$ cat config.mk
export PLATFORM = asap7
export DESIGN_NAME = ctrl_pipe
export DESIGN_NICKNAME = d
export VERILOG_FILES = /design/src/rtl/ctrl_pipe.sv
export SDC_FILE = /design/constraint.sdc
export NUM_CORES = 1
export LEC_CHECK = 0
export BUFFER_PORTS_ARGS = -buffer_cell BUFx2_ASAP7_75t_R
export CAP_MARGIN = 20
export CORE_ASPECT_RATIO = 1.1
export CORE_MARGIN = 1
export CORE_UTILIZATION = 41
export CORNER = TC
export CTS_BUF_LIST = BUFx8_ASAP7_75t_R
export CTS_CLUSTER_SIZE = 25
export DETAILED_ROUTE_END_ITERATION = 8
export PLACE_DENSITY = 0.66
export SYNTH_ARGS = -nofsm -noshare
export SYNTH_HDL_FRONTEND = slang
export SYNTH_SLANG_ARGS = --single-unit
$ cat constraint.sdc
# times in ps, capacitances in fF
create_clock -name clk -period 316 [get_ports clk]
set_input_delay 0 -clock clk [delete_from_list [all_inputs] [get_ports clk]]
set_output_delay 0 -clock clk [all_outputs]
set_load 0.5 [all_outputs]
$ cat src/rtl/ctrl_pipe.sv
// Pipeline control for a 5-stage MIPS-style core: hazard stall, branch/jump redirect,
// EX/MEM/WB control registers and operand forwarding (forwarding enabled by CTRL_PIPE_FWD_EN).
module ctrl_pipe #(
  parameter int REG_W = 5
) (
  input  logic             clk,
  input  logic             rst,
  input  logic             id_valid,
  input  logic [REG_W-1:0] id_rs,
  input  logic [REG_W-1:0] id_rt,
  input  logic [REG_W-1:0] id_rd,
  input  logic             id_reg_dst,
  input  logic             id_reg_write,
  input  logic             id_alu_src,
  input  logic             id_mem_write,
  input  logic             id_mem_to_reg,
  input  logic             id_beq,
  input  logic             id_bne,
  input  logic             id_j,
  input  logic             ex_zero,
  output logic             stall,
  output logic             flush_if,
  output logic [1:0]       pc_src,
  output logic             ex_alu_src,
  output logic             ex_reg_dst,
  output logic [1:0]       fwd_a,
  output logic [1:0]       fwd_b,
  output logic             mem_write,
  output logic             mem_read,
  output logic             wb_reg_write,
  output logic             wb_mem_to_reg,
  output logic [REG_W-1:0] wb_dst
);

  localparam logic [REG_W-1:0] R0 = {REG_W{1'b0}};

  typedef struct packed {
    logic             valid;
    logic             reg_write;
    logic             mem_to_reg;
    logic             mem_write;
    logic             alu_src;
    logic             reg_dst;
    logic             beq;
    logic             bne;
    logic [REG_W-1:0] dst;
    logic [REG_W-1:0] rs;
    logic [REG_W-1:0] rt;
  } ex_t;

  typedef struct packed {
    logic             valid;
    logic             reg_write;
    logic             mem_to_reg;
    logic             mem_write;
    logic [REG_W-1:0] dst;
  } mem_t;

  typedef struct packed {
    logic             valid;
    logic             reg_write;
    logic             mem_to_reg;
    logic [REG_W-1:0] dst;
  } wb_t;

  ex_t  ex_q,  ex_d;
  mem_t mem_q, mem_d;
  wb_t  wb_q,  wb_d;

  logic [REG_W-1:0] id_dst;
  logic             id_rw;
  logic             id_rt_used;
  logic             load_use;
  logic             hazard;
  logic             taken;
  logic             jump;

  // A producer in a later stage conflicts when it writes a nonzero register read by ID.
  function automatic logic src_hit(input logic [REG_W-1:0] dst,
                                   input logic [REG_W-1:0] rs,
                                   input logic [REG_W-1:0] rt,
                                   input logic             rt_used);
    return (dst != R0) && ((dst == rs) || (rt_used && (dst == rt)));
  endfunction

  assign id_dst     = id_reg_dst ? id_rd : id_rt;
  assign id_rw      = id_reg_write & (id_dst != R0);
  assign id_rt_used = ~id_alu_src | id_mem_write;

  assign load_use = id_valid & ex_q.valid & ex_q.mem_to_reg &
                    src_hit(ex_q.dst, id_rs, id_rt, id_rt_used);

`ifdef CTRL_PIPE_FWD_EN
  assign hazard = load_use;
`else
  assign hazard = load_use |
                  (id_valid & ex_q.valid & ex_q.reg_write &
                   src_hit(ex_q.dst, id_rs, id_rt, id_rt_used)) |
                  (id_valid & mem_q.valid & mem_q.reg_write &
                   src_hit(mem_q.dst, id_rs, id_rt, id_rt_used));
`endif

  assign taken = ex_q.valid & ((ex_q.beq & ex_zero) | (ex_q.bne & ~ex_zero));
  assign jump  = id_valid & id_j & ~taken & ~hazard;

  // Redirect and hold; reset suppresses every request.
  always_comb begin
    stall    = 1'b0;
    flush_if = 1'b0;
    pc_src   = 2'b00;
    if (rst) begin
      stall    = 1'b0;
    end else if (taken) begin
      flush_if = 1'b1;
      pc_src   = 2'b01;
    end else if (hazard) begin
      stall    = 1'b1;
    end else if (jump) begin
      flush_if = 1'b1;
      pc_src   = 2'b10;
    end else begin
      pc_src   = 2'b00;
    end
  end

  // Stage advance; a squashed or stalled ID becomes a bubble in EX.
  always_comb begin
    ex_d = {$bits(ex_t){1'b0}};
    if (taken || hazard || !id_valid) begin
      ex_d = {$bits(ex_t){1'b0}};
    end else begin
      ex_d.valid      = 1'b1;
      ex_d.reg_write  = id_rw & ~id_j;
      ex_d.mem_to_reg = id_mem_to_reg;
      ex_d.mem_write  = id_mem_write;
      ex_d.alu_src    = id_alu_src;
      ex_d.reg_dst    = id_reg_dst;
      ex_d.beq        = id_beq;
      ex_d.bne        = id_bne;
      ex_d.dst        = id_dst;
      ex_d.rs         = id_rs;
      ex_d.rt         = id_rt;
    end
    mem_d.valid      = ex_q.valid;
    mem_d.reg_write  = ex_q.reg_write;
    mem_d.mem_to_reg = ex_q.mem_to_reg;
    mem_d.mem_write  = ex_q.mem_write;
    mem_d.dst        = ex_q.dst;
    wb_d.valid       = mem_q.valid;
    wb_d.reg_write   = mem_q.reg_write;
    wb_d.mem_to_reg  = mem_q.mem_to_reg;
    wb_d.dst         = mem_q.dst;
  end

  // Stage registers.
  always_ff @(posedge clk) begin
    if (rst) begin
      ex_q  <= {$bits(ex_t){1'b0}};
      mem_q <= {$bits(mem_t){1'b0}};
      wb_q  <= {$bits(wb_t){1'b0}};
    end else begin
      ex_q  <= ex_d;
      mem_q <= mem_d;
      wb_q  <= wb_d;
    end
  end

`ifdef CTRL_PIPE_FWD_EN
  // MEM result is younger than WB, so it takes priority.
  always_comb begin
    fwd_a = 2'b00;
    fwd_b = 2'b00;
    if (mem_q.valid && mem_q.reg_write && (mem_q.dst == ex_q.rs) && (ex_q.rs != R0)) begin
      fwd_a = 2'b10;
    end else if (wb_q.valid && wb_q.reg_write && (wb_q.dst == ex_q.rs) && (ex_q.rs != R0)) begin
      fwd_a = 2'b01;
    end else begin
      fwd_a = 2'b00;
    end
    if (mem_q.valid && mem_q.reg_write && (mem_q.dst == ex_q.rt) && (ex_q.rt != R0)) begin
      fwd_b = 2'b10;
    end else if (wb_q.valid && wb_q.reg_write && (wb_q.dst == ex_q.rt) && (ex_q.rt != R0)) begin
      fwd_b = 2'b01;
    end else begin
      fwd_b = 2'b00;
    end
  end
`else
  assign fwd_a = 2'b00;
  assign fwd_b = 2'b00;
`endif

  assign ex_alu_src    = ex_q.alu_src;
  assign ex_reg_dst    = ex_q.reg_dst;
  assign mem_write     = mem_q.valid & mem_q.mem_write;
  assign mem_read      = mem_q.valid & mem_q.mem_to_reg;
  assign wb_reg_write  = wb_q.valid & wb_q.reg_write;
  assign wb_mem_to_reg = wb_q.valid & wb_q.mem_to_reg;
  assign wb_dst        = wb_q.dst;

endmodule

* After elaboration in Yosys (flattened, before gate mapping)
Index checks and enable logic that the tools add are counted.
Word-level totals: flip-flop bits (word level) 30, output and inout port bits 19, word-level logic and storage cells 77
Operators by class: equality and inequality tests 4, multiplexer cells 13, bitwise gates (word level) 29, reductions and logical operators 13
Operators by type and width (count):
- 2-to-1 mux 23 bit | 1
- bitwise AND 1 bit | 20
- equality test 5 bit | 4
- nonzero test 5 bit | 3
- 2-to-1 mux 2 bit | 4
- 2-to-1 mux 1 bit | 7
- 2-to-1 mux 5 bit | 1
- inverter 1 bit | 5
- logical AND 1 bit | 4
- logical OR 1 bit | 4
- bitwise OR 1 bit | 4
- OR reduction 2 bit | 1
- zero test 1 bit | 1

* Longest topological paths before layout
Gate-level depths: netlist of run 1.
depth after elaboration 14, gate-level depth with buffers 6, mapped depth without buffers 5

* Worst setup path before layout of run 1
No wires, ideal clock.
path type flip-flop to flip-flop, start register mem_q[3] (netlist name), end register ex_q[13] (netlist name), library setup time 5.0 ps, arrival 243.1 ps, required time 311.0 ps, path slack 67.9 ps, cell stages (with the launch flop) 7, path buffers 1, path through DFFHQNx1 > XOR2x2 > AND5x1 > AO21x2 > AOI221x1 > BUFx6f > AND2x4
On the way: cells in the longest elaborated chain, start to end 9
RTL lines:
- start: declaration | line 67 | mem_t mem_q, mem_d;
- start signal: assignment | line 159 | mem_q <= {$bits(mem_t){1'b0}};
- start signal: assignment | line 163 | mem_q <= mem_d;
- equality test 5 bit | line 83 | return (dst != R0) && ((dst == rs) || (rt_used && (dst == rt)));
- logical AND 1 bit | line 83
- logical OR 1 bit | line 83
- logical AND 1 bit (*) | line 83
- bitwise AND 1 bit (*) | line 99 | (id_valid & mem_q.valid & mem_q.reg_write &
- bitwise OR 1 bit (*) | line 98 | src_hit(ex_q.dst, id_rs, id_rt, id_rt_used)) |
- logical OR 1 bit (*) (2 in a row) | line 129 | if (taken || hazard || !id_valid) begin
- OR reduction 2 bit (no source line) (*)
- end signal: assignment | line 158 | ex_q <= {$bits(ex_t){1'b0}};
- end: declaration | line 66 | ex_t ex_q, ex_d;
Every way passes the cells marked *; elsewhere a longest branch is shown, timed or not. A chain may end at the register's enable or synchronous reset.

* Worst setup path in the final report of run 1
start register mem_q[0] (netlist name), end output pc_src[1]
On the way: cells in the longest elaborated chain, start to end 12
RTL lines:
- equality test 5 bit | line 83
- logical AND 1 bit | line 83
- logical OR 1 bit | line 83
- logical AND 1 bit (*) | line 83
- bitwise AND 1 bit (*) | line 99
- bitwise OR 1 bit (*) | line 98
- inverter 1 bit | line 104 | assign jump = id_valid & id_j & ~taken & ~hazard;
- bitwise AND 1 bit | line 104
- 2-to-1 mux 2 bit | line 118 | end else if (jump) begin
- 2-to-1 mux 2 bit (*) | line 116 | end else if (hazard) begin
- 2-to-1 mux 2 bit (*) | line 113 | end else if (taken) begin
- 2-to-1 mux 2 bit (*) | line 111 | if (rst) begin
- end: declaration | line 23 | output logic [1:0] pc_src,
Marked as above.

==> flow_summary.ini, run 1 <==
[critical_path]
cp_data_arrival_time_ps = 307
worst_setup_path_end_kind = primary output
criticalPathCategory = register to primary output
setup.worst_path.start_class = register
worstPathMaxFanout = 14
critical_path.endpoint = pc_src[1]
worst-endpoint-required_ps = 316
reg2reg_setup_slack_ps = 49
timing.rr.end = ex_q[21]$_SDFF_PP0_
r2r_path_start = mem_q[0]$_SDFF_PP0_
critical_path.startpoint = mem_q[0]$_SDFF_PP0_
reg2reg_depth = 7

[power_and_ir_drop]
powerDensity_mw_per_mm2 = 9450
irDropWorstVdd_mv = 2.53
static-leakage-power_nw = 23.7

[logic_synthesis]
synthesis.area_um2 = 21.1
synth.top_cell.area_share_pct = 41.6
postSynth.asyncResetShare_pct = 0
synthesis.instances = 152
synth_largest_area_cell = DFFHQNx1_ASAP7_75t_R
yosys.cell_types.count = 25
synth_area_per_cell_um2 = 0.139
yosys-top-cells-area = DFFHQNx1_ASAP7_75t_R 42%, XOR2x2_ASAP7_75t_R 9.9%, NOR2x1_ASAP7_75t_R 9.6%, AND2x4_ASAP7_75t_R 6.2%, AND2x2_ASAP7_75t_R 4.2%
ys_warnings = 1
seq_area_frac_synth_pct = 41.6
ys_dominant_reg_cell = DFFHQNx1_ASAP7_75t_R
synth_seq_cells = 30

[clocking]
htree_num_levels = 2
cts_made_buffers = 5
ctsLongestPathBuffers = 2
root_buffer = BUFx8_ASAP7_75t_R
tritoncts = built
clk_transition_reported_paths_ps = 13
worst_skew_pair.late_latency_ps = 46
cts.sink_count = 30

[layout]
layout-drive-gt1-share_pct = 49.8
finalNetCount = 239
commonest_non_fill_non_tap_cells_in_the_layout = 55 x BUFx2_ASAP7_75t_R, 30 x DFFHQNx1_ASAP7_75t_R, 23 x NOR2x1_ASAP7_75t_R
register_area_um2 = 8.75
area_growth_syn_to_layout_pct = 30.8
mostFrequentLayoutCell = BUFx2_ASAP7_75t_R
nFillCells = 271
ant_diodes = 0
multi_input_area_um2 = 10.6

[detailed_routing]
detailedRoute.firstPassIterationCount = 3
via_total_after_detailed_routing = 1356
vias_per_cell = 5.12
remaining_drc_errors = 0
antenna_left = 0
avgRoutedWirePerCell_um = 1.43
drt_iter0_drc = 18
routed_wirelength_um = 380

[sta]
min_period_over_period_pct = 97.2
timing_worst_slew_pin_value_ps = 75.9
fin_ws_ps = 8.91
grt_setup_unrepaired = no
fin_worst_hold_slack_ps = 0.643
final_clock_skew_ps = 1.44
drv_slew = 0
setup_tns_ps = 0
max_freq_mhz = 3260
relSlewSlack_pct = 76.3
min_cycle_time_layout_ps = 307
report.final.hold_viol_count = 0
setup_viol_count_final = 0

[die]
die_area_um2 = 84.0
floorplan.die.width_um = 8.83
floorplan.die.height_um = 9.52
floorplan.rows = 27
top_level_ports = 46
core_area_um2 = 49.6
start_util_pct = 42.4

[placement]
gpl.final_weighted_congestion = 0.487
post-dp-hpwl_um = 310
placement.io_buffers = 41
dp_worst_setup_slack_ps = 52.3

[global_route]
globalRoute.totalOverflow = 0
grt_start_max_net_pins = 21
vias_in_the_first_global_route = 1449
grt_pass1_wl_um = 616
global_route.usage.total_pct = 6.06

[hold_path]
hold_depth = 4
hold_class = input pin to register

[run_status]
status = finished, final reports clean

[job]
maxCapViolations = 0
[how the worst min path moves through the flow]
stage,startpoint,to
detailed placement,id_reg_write,ex_q[21]$_SDFF_PP0_
global placement,id_reg_write,ex_q[21]$_SDFF_PP0_
CTS,id_j,ex_q[21]$_SDFF_PP0_
floorplan,id_reg_write,ex_q[21]$_SDFF_PP0_
global route,id_rt[0],ex_q[10]$_SDFF_PP0_
finish,id_j,ex_q[21]$_SDFF_PP0_
[metrics by stage]
stage	area (µm²)	total power [W]	utilization (%)	std cells
floorplan	21.2	0.000149	-	155
global placement	25.0	0.000159	50.4	240
detailed placement	25.0	0.000160	50.4	240
CTS	27.0	0.000261	54.5	260
global route	27.5	0.000267	55.5	265
finish	27.5	0.000260	55.5	265
[cell usage after synthesis, types with 3 or more instances]
| master | n |
|---|---|
| AND2x2_ASAP7_75t_R | 10 |
| AND2x4_ASAP7_75t_R | 9 |
| AND4x1_ASAP7_75t_R | 3 |
| AND5x1_ASAP7_75t_R | 5 |
| AO21x1_ASAP7_75t_R | 8 |
| BUFx2_ASAP7_75t_R | 11 |
| DFFHQNx1_ASAP7_75t_R | 30 |
| INVx1_ASAP7_75t_R | 17 |
| NOR2x1_ASAP7_75t_R | 23 |
| XOR2x1_ASAP7_75t_R | 5 |
| XOR2x2_ASAP7_75t_R | 13 |
[flip-flops by register name, indices dropped and copies added, names as in the netlist]
| name | count |
|---|---|
| wb_dst | 5 |
| mem_q | 9 |
| ex_q | 11 |
| ex_alu_src | 1 |
| ex_reg_dst | 1 |
| wb_q | 3 |
[layer usage]
layer  up-vias  GRT usage (%)  wire, µm
M2         681           9.47       122
M1         584              -         -
M6           0              0         0
M5           0           3.91        29
M7           -              0         0
M4          28           2.91        30
M3          63           13.3       198
[kinds of logic (layout without fill, tap and decap cells)]
family,Yosys count,after routing,synth area share (%)
compound gates,15,15,7.96
xor+xnor,18,18,14.1
buf+inv,29,85,8.03
flops,30,30,41.6
other cells,1,4,0.208
simple gates,59,59,28.2
[final cells by class]
type / instances / area share (%)
clock buffers: 6 / 3.81
repair buffers: 62 / 17.0
tie cells: 4 / 0.635
multi-input cells: 92 / 38.4
well taps: 54 / 5.72
inverters: 17 / 2.70
flip-flops and latches: 30 / 31.8
[power by group]
part           internal (W)  switching (W)  total [W]
logic             0.0000237      0.0000158  0.0000395
clock network     0.0000642      0.0000357  0.0000998
registers          0.000117     0.00000350   0.000121
total              0.000205      0.0000549   0.000260
[timing repair]
item,CTS,global route
endpoints found under the setup margin,0,1
hold endpoints to repair,7,0
gates resized for setup,0,3
hold buffers,14,0
setup buffers,0,5
[worst max-delay path, stage by stage, from the launching register on]
cell,delay [ps]
DFFHQNx1_ASAP7_75t_R,69
XOR2x2_ASAP7_75t_R,43
AND5x1_ASAP7_75t_R,36
AO21x2_ASAP7_75t_R,20
AOI221x1_ASAP7_75t_R,20
BUFx6f_ASAP7_75t_R,31
AND2x4_ASAP7_75t_R,22
BUFx2_ASAP7_75t_R,17
Power figures use the tool's default switching activity.
==> inputs of run 2 (changes only) <==
--- a/config.mk
+++ b/config.mk
@@ -14,7 +14,7 @@
 export CTS_BUF_LIST = BUFx8_ASAP7_75t_R
 export CTS_CLUSTER_SIZE = 25
 export DETAILED_ROUTE_END_ITERATION = 8
-export PLACE_DENSITY = 0.66
+export PLACE_DENSITY = 0.68
 export SYNTH_ARGS = -nofsm -noshare
 export SYNTH_HDL_FRONTEND = slang
 export SYNTH_SLANG_ARGS = --single-unit
==> flow_summary.ini, run 2 (synthesis results as in run 1) <==
[run_status]
status = finished with violations
failed_checks = hold timing

[clocking]
cts.sink_count = 30
root_buffer = BUFx8_ASAP7_75t_R
tritoncts = built
clk_transition_reported_paths_ps = 13
ctsLongestPathBuffers = 2
cts_made_buffers = 5
htree_num_levels = 2
worst_skew_pair.late_latency_ps = 46

[job]
maxCapViolations = 0

[power_and_ir_drop]
combPwrFrac_pct = 14.9
static-leakage-power_nw = 23.9
powerDensity_mw_per_mm2 = 9570
power.clock.fraction_pct = 39.6
switching_power_w = 0.0000586
total_power_w = 0.000265
seq_power_share_pct = 45.5
irDropWorstVdd_mv = 2.12
switching_fraction_of_total_power_pct = 22.1
cell_internal_pwr_w = 0.000207

[die]
floorplan.die.height_um = 9.52
die_area_um2 = 84.0
top_level_ports = 46
floorplan.die.width_um = 8.83
floorplan.rows = 27
core_area_um2 = 49.6
start_util_pct = 42.4

[detailed_routing]
via_total_after_detailed_routing = 1356
vias_per_cell = 5.06
detailedRoute.firstPassIterationCount = 2
drt_iter0_drc = 3
avgRoutedWirePerCell_um = 1.34
remaining_drc_errors = 0
antenna_left = 0
routed_wirelength_um = 360

[sta]
min_period_over_period_pct = 97.3
grt_setup_unrepaired = no
max_freq_mhz = 3250
report.final.hold_viol_count = 1
drv_slew = 0
fin_worst_hold_slack_ps = -0.0619
min_cycle_time_layout_ps = 308
relSlewSlack_pct = 76.5
setup_viol_count_final = 0
setup_tns_ps = 0
final_clock_skew_ps = 1.57
fin_ws_ps = 8.43
timing_worst_slew_pin_value_ps = 75.3

[hold_path]
hold_class = input pin to register

[layout]
finalNetCount = 240
ant_diodes = 0
nFillCells = 274
top_register = ex_q
area_growth_syn_to_layout_pct = 31.6
mostFrequentLayoutCell = BUFx2_ASAP7_75t_R
final_area_um2 = 27.7
layout-drive-gt1-share_pct = 50.0
flip_flop_count_of_the_largest_register_after_layout = 11
commonest_non_fill_non_tap_cells_in_the_layout = 56 x BUFx2_ASAP7_75t_R, 30 x DFFHQNx1_ASAP7_75t_R, 23 x NOR2x1_ASAP7_75t_R

[critical_path]
cp_data_arrival_time_ps = 308
worst-endpoint-required_ps = 316
worstPathMaxFanout = 14
criticalPathCategory = register to primary output
setup.worst_path.start_class = register
worst_setup_path_end_kind = primary output

[global_route]
vias_in_the_first_global_route = 1453
grt_start_max_net_pins = 21
global_route.usage.total_pct = 5.88
globalRoute.totalOverflow = 0
grt_pass1_wl_um = 604

[placement]
gpl.final_weighted_congestion = 0.488
dpl-instance-area_um2 = 25.0
placement.io_buffers = 41
dp_worst_setup_slack_ps = 51.6
post-dp-hpwl_um = 296
## run 2: path summary, 6_finish.rpt
check / startpoint / end / slack [ps] / cells past startpoint
setup / recovery: mem_q[3]$_SDFF_PP0_ / pc_src[1] / 8 / 7
hold / removal: id_rt[4] / ex_q[14]$_SDFF_PP0_ / -0.06 / 3
hold reg to reg: ex_q[19]$_SDFF_PP0_ / mem_q[5]$_SDFF_PP0_ / 49 / 1
setup reg to reg: mem_q[1]$_SDFF_PP0_ / ex_q[21]$_SDFF_PP0_ / 49 / 8
## run 2: area by class of cell
| type | count | area (µm²) | share of cell area, % |
|---|---|---|---|
| repair buffers | 63 | 4.75 | 17.1 |
| clock inverters | 2 | 0.102 | 0.368 |
| multi-input cells | 92 | 10.6 | 38.1 |
| well taps | 54 | 1.57 | 5.68 |
| clock buffers | 6 | 1.05 | 3.79 |
| flip-flops and latches | 30 | 8.75 | 31.6 |
| inverters | 17 | 0.744 | 2.68 |
| tie cells | 4 | 0.175 | 0.631 |
## run 2: critical path, stage by stage, from the launching register on
cell                  delay, ps
DFFHQNx1_ASAP7_75t_R         66
XOR2x2_ASAP7_75t_R           40
AND5x1_ASAP7_75t_R           38
AO21x2_ASAP7_75t_R           24
AOI221x1_ASAP7_75t_R         20
BUFx6f_ASAP7_75t_R           31
AND2x4_ASAP7_75t_R           22
BUFx2_ASAP7_75t_R            17
## run 2: timing repair
item	in CTS	in global routing
gates resized for setup	0	3
hold endpoints to repair	7	0
setup buffers	0	5
hold buffers	15	0
setup endpoints to repair	0	1
## run 2: through the flow
step                util [%]  std cells
global placement        50.4        240
finish                  55.9        268
global route            55.9        268
CTS                     54.9        263
floorplan                  -        155
detailed placement      50.4        240
## run 2: power by group through the flow
stage	Clock [W]	Sequential [W]	Combinational, W
4_1_cts	0.000106	0.000121	0.0000384
5_1_grt	0.000110	0.000121	0.0000414
3_5_place_dp	0	0.000124	0.0000354
3_3_place_gp	0	0.000124	0.0000349
2_1_floorplan	0	0.000124	0.0000252
6_report	0.000105	0.000121	0.0000395
## run 2: metal layers
metal	global-route usage [%]	part of all wire, %	vias to the layer above	wire length [µm]
M1	-	-	586	-
M2	9.40	32	675	115
M3	12.8	51	69	184
M4	3.30	9.7	26	35
M5	3.23	6.7	0	24
M6	0	0	0	0
M7	0	0	-	0
==> inputs of run 3 (changes only) <==
--- a/config.mk
+++ b/config.mk
@@ -14,7 +14,7 @@
 export CTS_BUF_LIST = BUFx8_ASAP7_75t_R
 export CTS_CLUSTER_SIZE = 25
 export DETAILED_ROUTE_END_ITERATION = 8
-export PLACE_DENSITY = 0.68
+export PLACE_DENSITY = 0.7
 export SYNTH_ARGS = -nofsm -noshare
 export SYNTH_HDL_FRONTEND = slang
 export SYNTH_SLANG_ARGS = --single-unit
==> constraint.sdc (replaced) <==
# times in ps, capacitances in fF
create_clock -name clk -period 250 [get_ports clk]
set_input_delay 0 -clock clk [delete_from_list [all_inputs] [get_ports clk]]
set_output_delay 0 -clock clk [all_outputs]
set_load 0.5 [all_outputs]
==> flow_summary.ini, run 3 (synthesis results as in run 1) <==
[run_status]
status = finished with violations
failed_checks = setup timing

[detailed_routing]
routed_wirelength_um = 349
avgRoutedWirePerCell_um = 1.26
antenna_left = 0
drt_iter0_drc = 16
remaining_drc_errors = 0
vias_per_cell = 4.98
via_total_after_detailed_routing = 1385
detailedRoute.firstPassIterationCount = 4

[critical_path]
crit_top_cell = BUFx6f_ASAP7_75t_R
cp_data_arrival_time_ps = 287
reg2reg_depth = 8
worst_path_largest_cell_delay_ps = 67
setup.worst_path.start_class = register
crit_path_top_delay_cell = DFFHQNx1_ASAP7_75t_R
worstPathMaxFanout = 4
criticalPathCategory = register to primary output
worst_setup_path_end_kind = primary output
timing.critical_path.max_delay_family = flip-flops
cp.buffers_inverters = 2
worst-endpoint-required_ps = 250
reg2reg_setup_slack_ps = -27
path_depth = 7
cp_cell_sequence = XOR2x2, AND5x1, AO21x2, AOI221x1, BUFx6f, AND2x4, BUFx6f

[sta]
fin_ws_ps = -37.3
max_freq_mhz = 3480
min_cycle_time_layout_ps = 287
min_period_over_period_pct = 115
final_clock_skew_ps = 1.81
fin_worst_hold_slack_ps = 0.876
relSlewSlack_pct = 76.2
setup_viol_count_final = 16
grt_setup_unrepaired = yes
report.final.hold_viol_count = 0
timing_worst_slew_pin_value_ps = 76.1
drv_slew = 0

[power_and_ir_drop]
total_power_w = 0.000339
static-leakage-power_nw = 26.2
powerDensity_mw_per_mm2 = 11700
irDropWorstVdd_mv = 3.44

[die]
floorplan.die.height_um = 9.52
start_util_pct = 42.4
top_level_ports = 46
die_area_um2 = 84.0
floorplan.die.width_um = 8.83
core_area_um2 = 49.6
floorplan.rows = 27

[layout]
nFillCells = 260
final_area_um2 = 28.9
finalNetCount = 250
commonest_non_fill_non_tap_cells_in_the_layout = 55 x BUFx2_ASAP7_75t_R, 30 x DFFHQNx1_ASAP7_75t_R, 23 x NOR2x1_ASAP7_75t_R
ant_diodes = 0
multi_input_area_um2 = 10.6
layout-drive-gt1-share_pct = 52.2
flip_flop_count_of_the_largest_register_after_layout = 11
register_area_um2 = 8.75
mostFrequentLayoutCell = BUFx2_ASAP7_75t_R
area_growth_syn_to_layout_pct = 37.3
top_register = ex_q
stdcell_count = 278

[clocking]
root_buffer = BUFx8_ASAP7_75t_R
ctsLongestPathBuffers = 2
htree_num_levels = 2
cts.sink_count = 30
worst_skew_pair.late_latency_ps = 46
cts_made_buffers = 5
clk_transition_reported_paths_ps = 13
tritoncts = built

[global_route]
global_route.usage.total_pct = 5.63
grt_pass1_wl_um = 575
vias_in_the_first_global_route = 1359
globalRoute.totalOverflow = 0
grt_start_max_net_pins = 21

[hold_path]
hold_class = input pin to register
hold_depth = 3

[placement]
gpl.final_weighted_congestion = 0.496
dpl-instance-area_um2 = 25.8
dp_worst_setup_slack_ps = -0.987
placement.io_buffers = 41
post-dp-hpwl_um = 281
place.detailed.instances = 249

[job]
maxCapViolations = 0
run 3: changes by cell type in the layout (fill, tap and decap cells not counted):
cell,previous run,this run
BUFx2_ASAP7_75t_R,56,55
BUFx3_ASAP7_75t_R,6,14
BUFx12f_ASAP7_75t_R,0,1
BUFx6f_ASAP7_75t_R,1,3
run 3: cell type report:
type	count	share of cell area, %
flip-flops and latches	30	30.3
clock buffers	6	3.63
tie cells	4	0.605
well taps	54	5.45
multi-input cells	92	36.6
inverters	17	2.57
clock inverters	2	0.353
repair buffers	73	20.5
run 3: final timing paths:
check / from / to
max reg2reg: mem_q[2]$_SDFF_PP0_ / ex_q[21]$_SDFF_PP0_
min reg2reg: ex_q[19]$_SDFF_PP0_ / mem_q[5]$_SDFF_PP0_
min: id_rt[1] / ex_q[11]$_SDFF_PP0_
max: mem_q[2]$_SDFF_PP0_ / pc_src[1]
run 3: per-stage QoR:
stage | utilization [%] | TNS [ps]
floorplan | - | 0
global placement | 52.1 | -1.73
detailed placement | 52.1 | -1.18
CTS | 56.9 | -336
global route | 58.3 | -483
finish | 58.3 | -367
run 3: where the power goes:
part | internal, W | switching (W)
clock | 0.0000828 | 0.0000486
sequential | 0.000148 | 0.00000417
combinational | 0.0000340 | 0.0000208
run 3: tightest hold or removal path, delay by kind of cell:
family | cells | cell delay, ps
buf+inv | 1 | 20
compound gates | 1 | 21
simple gates | 1 | 19
run 3: repair_timing:
action | in CTS | in global routing
setup buffers | 1 | 4
gates resized for setup | 2 | 5
cloned | 0 | 1
hold endpoints to repair | 7 | 0
endpoints found under the setup margin | 3 | 16
pin swaps | 2 | 4
hold buffers | 15 | 0
run 3: routing by layer:
metal	GRT usage, %	vias up	part of all wire, %	routed length, µm
M7	0	-	0	0
M6	0	0	0	0
M5	3.39	0	8.3	29
M4	3.40	28	11	40
M3	11.8	80	50	175
M2	9.11	666	30	104
M1	-	611	-	-
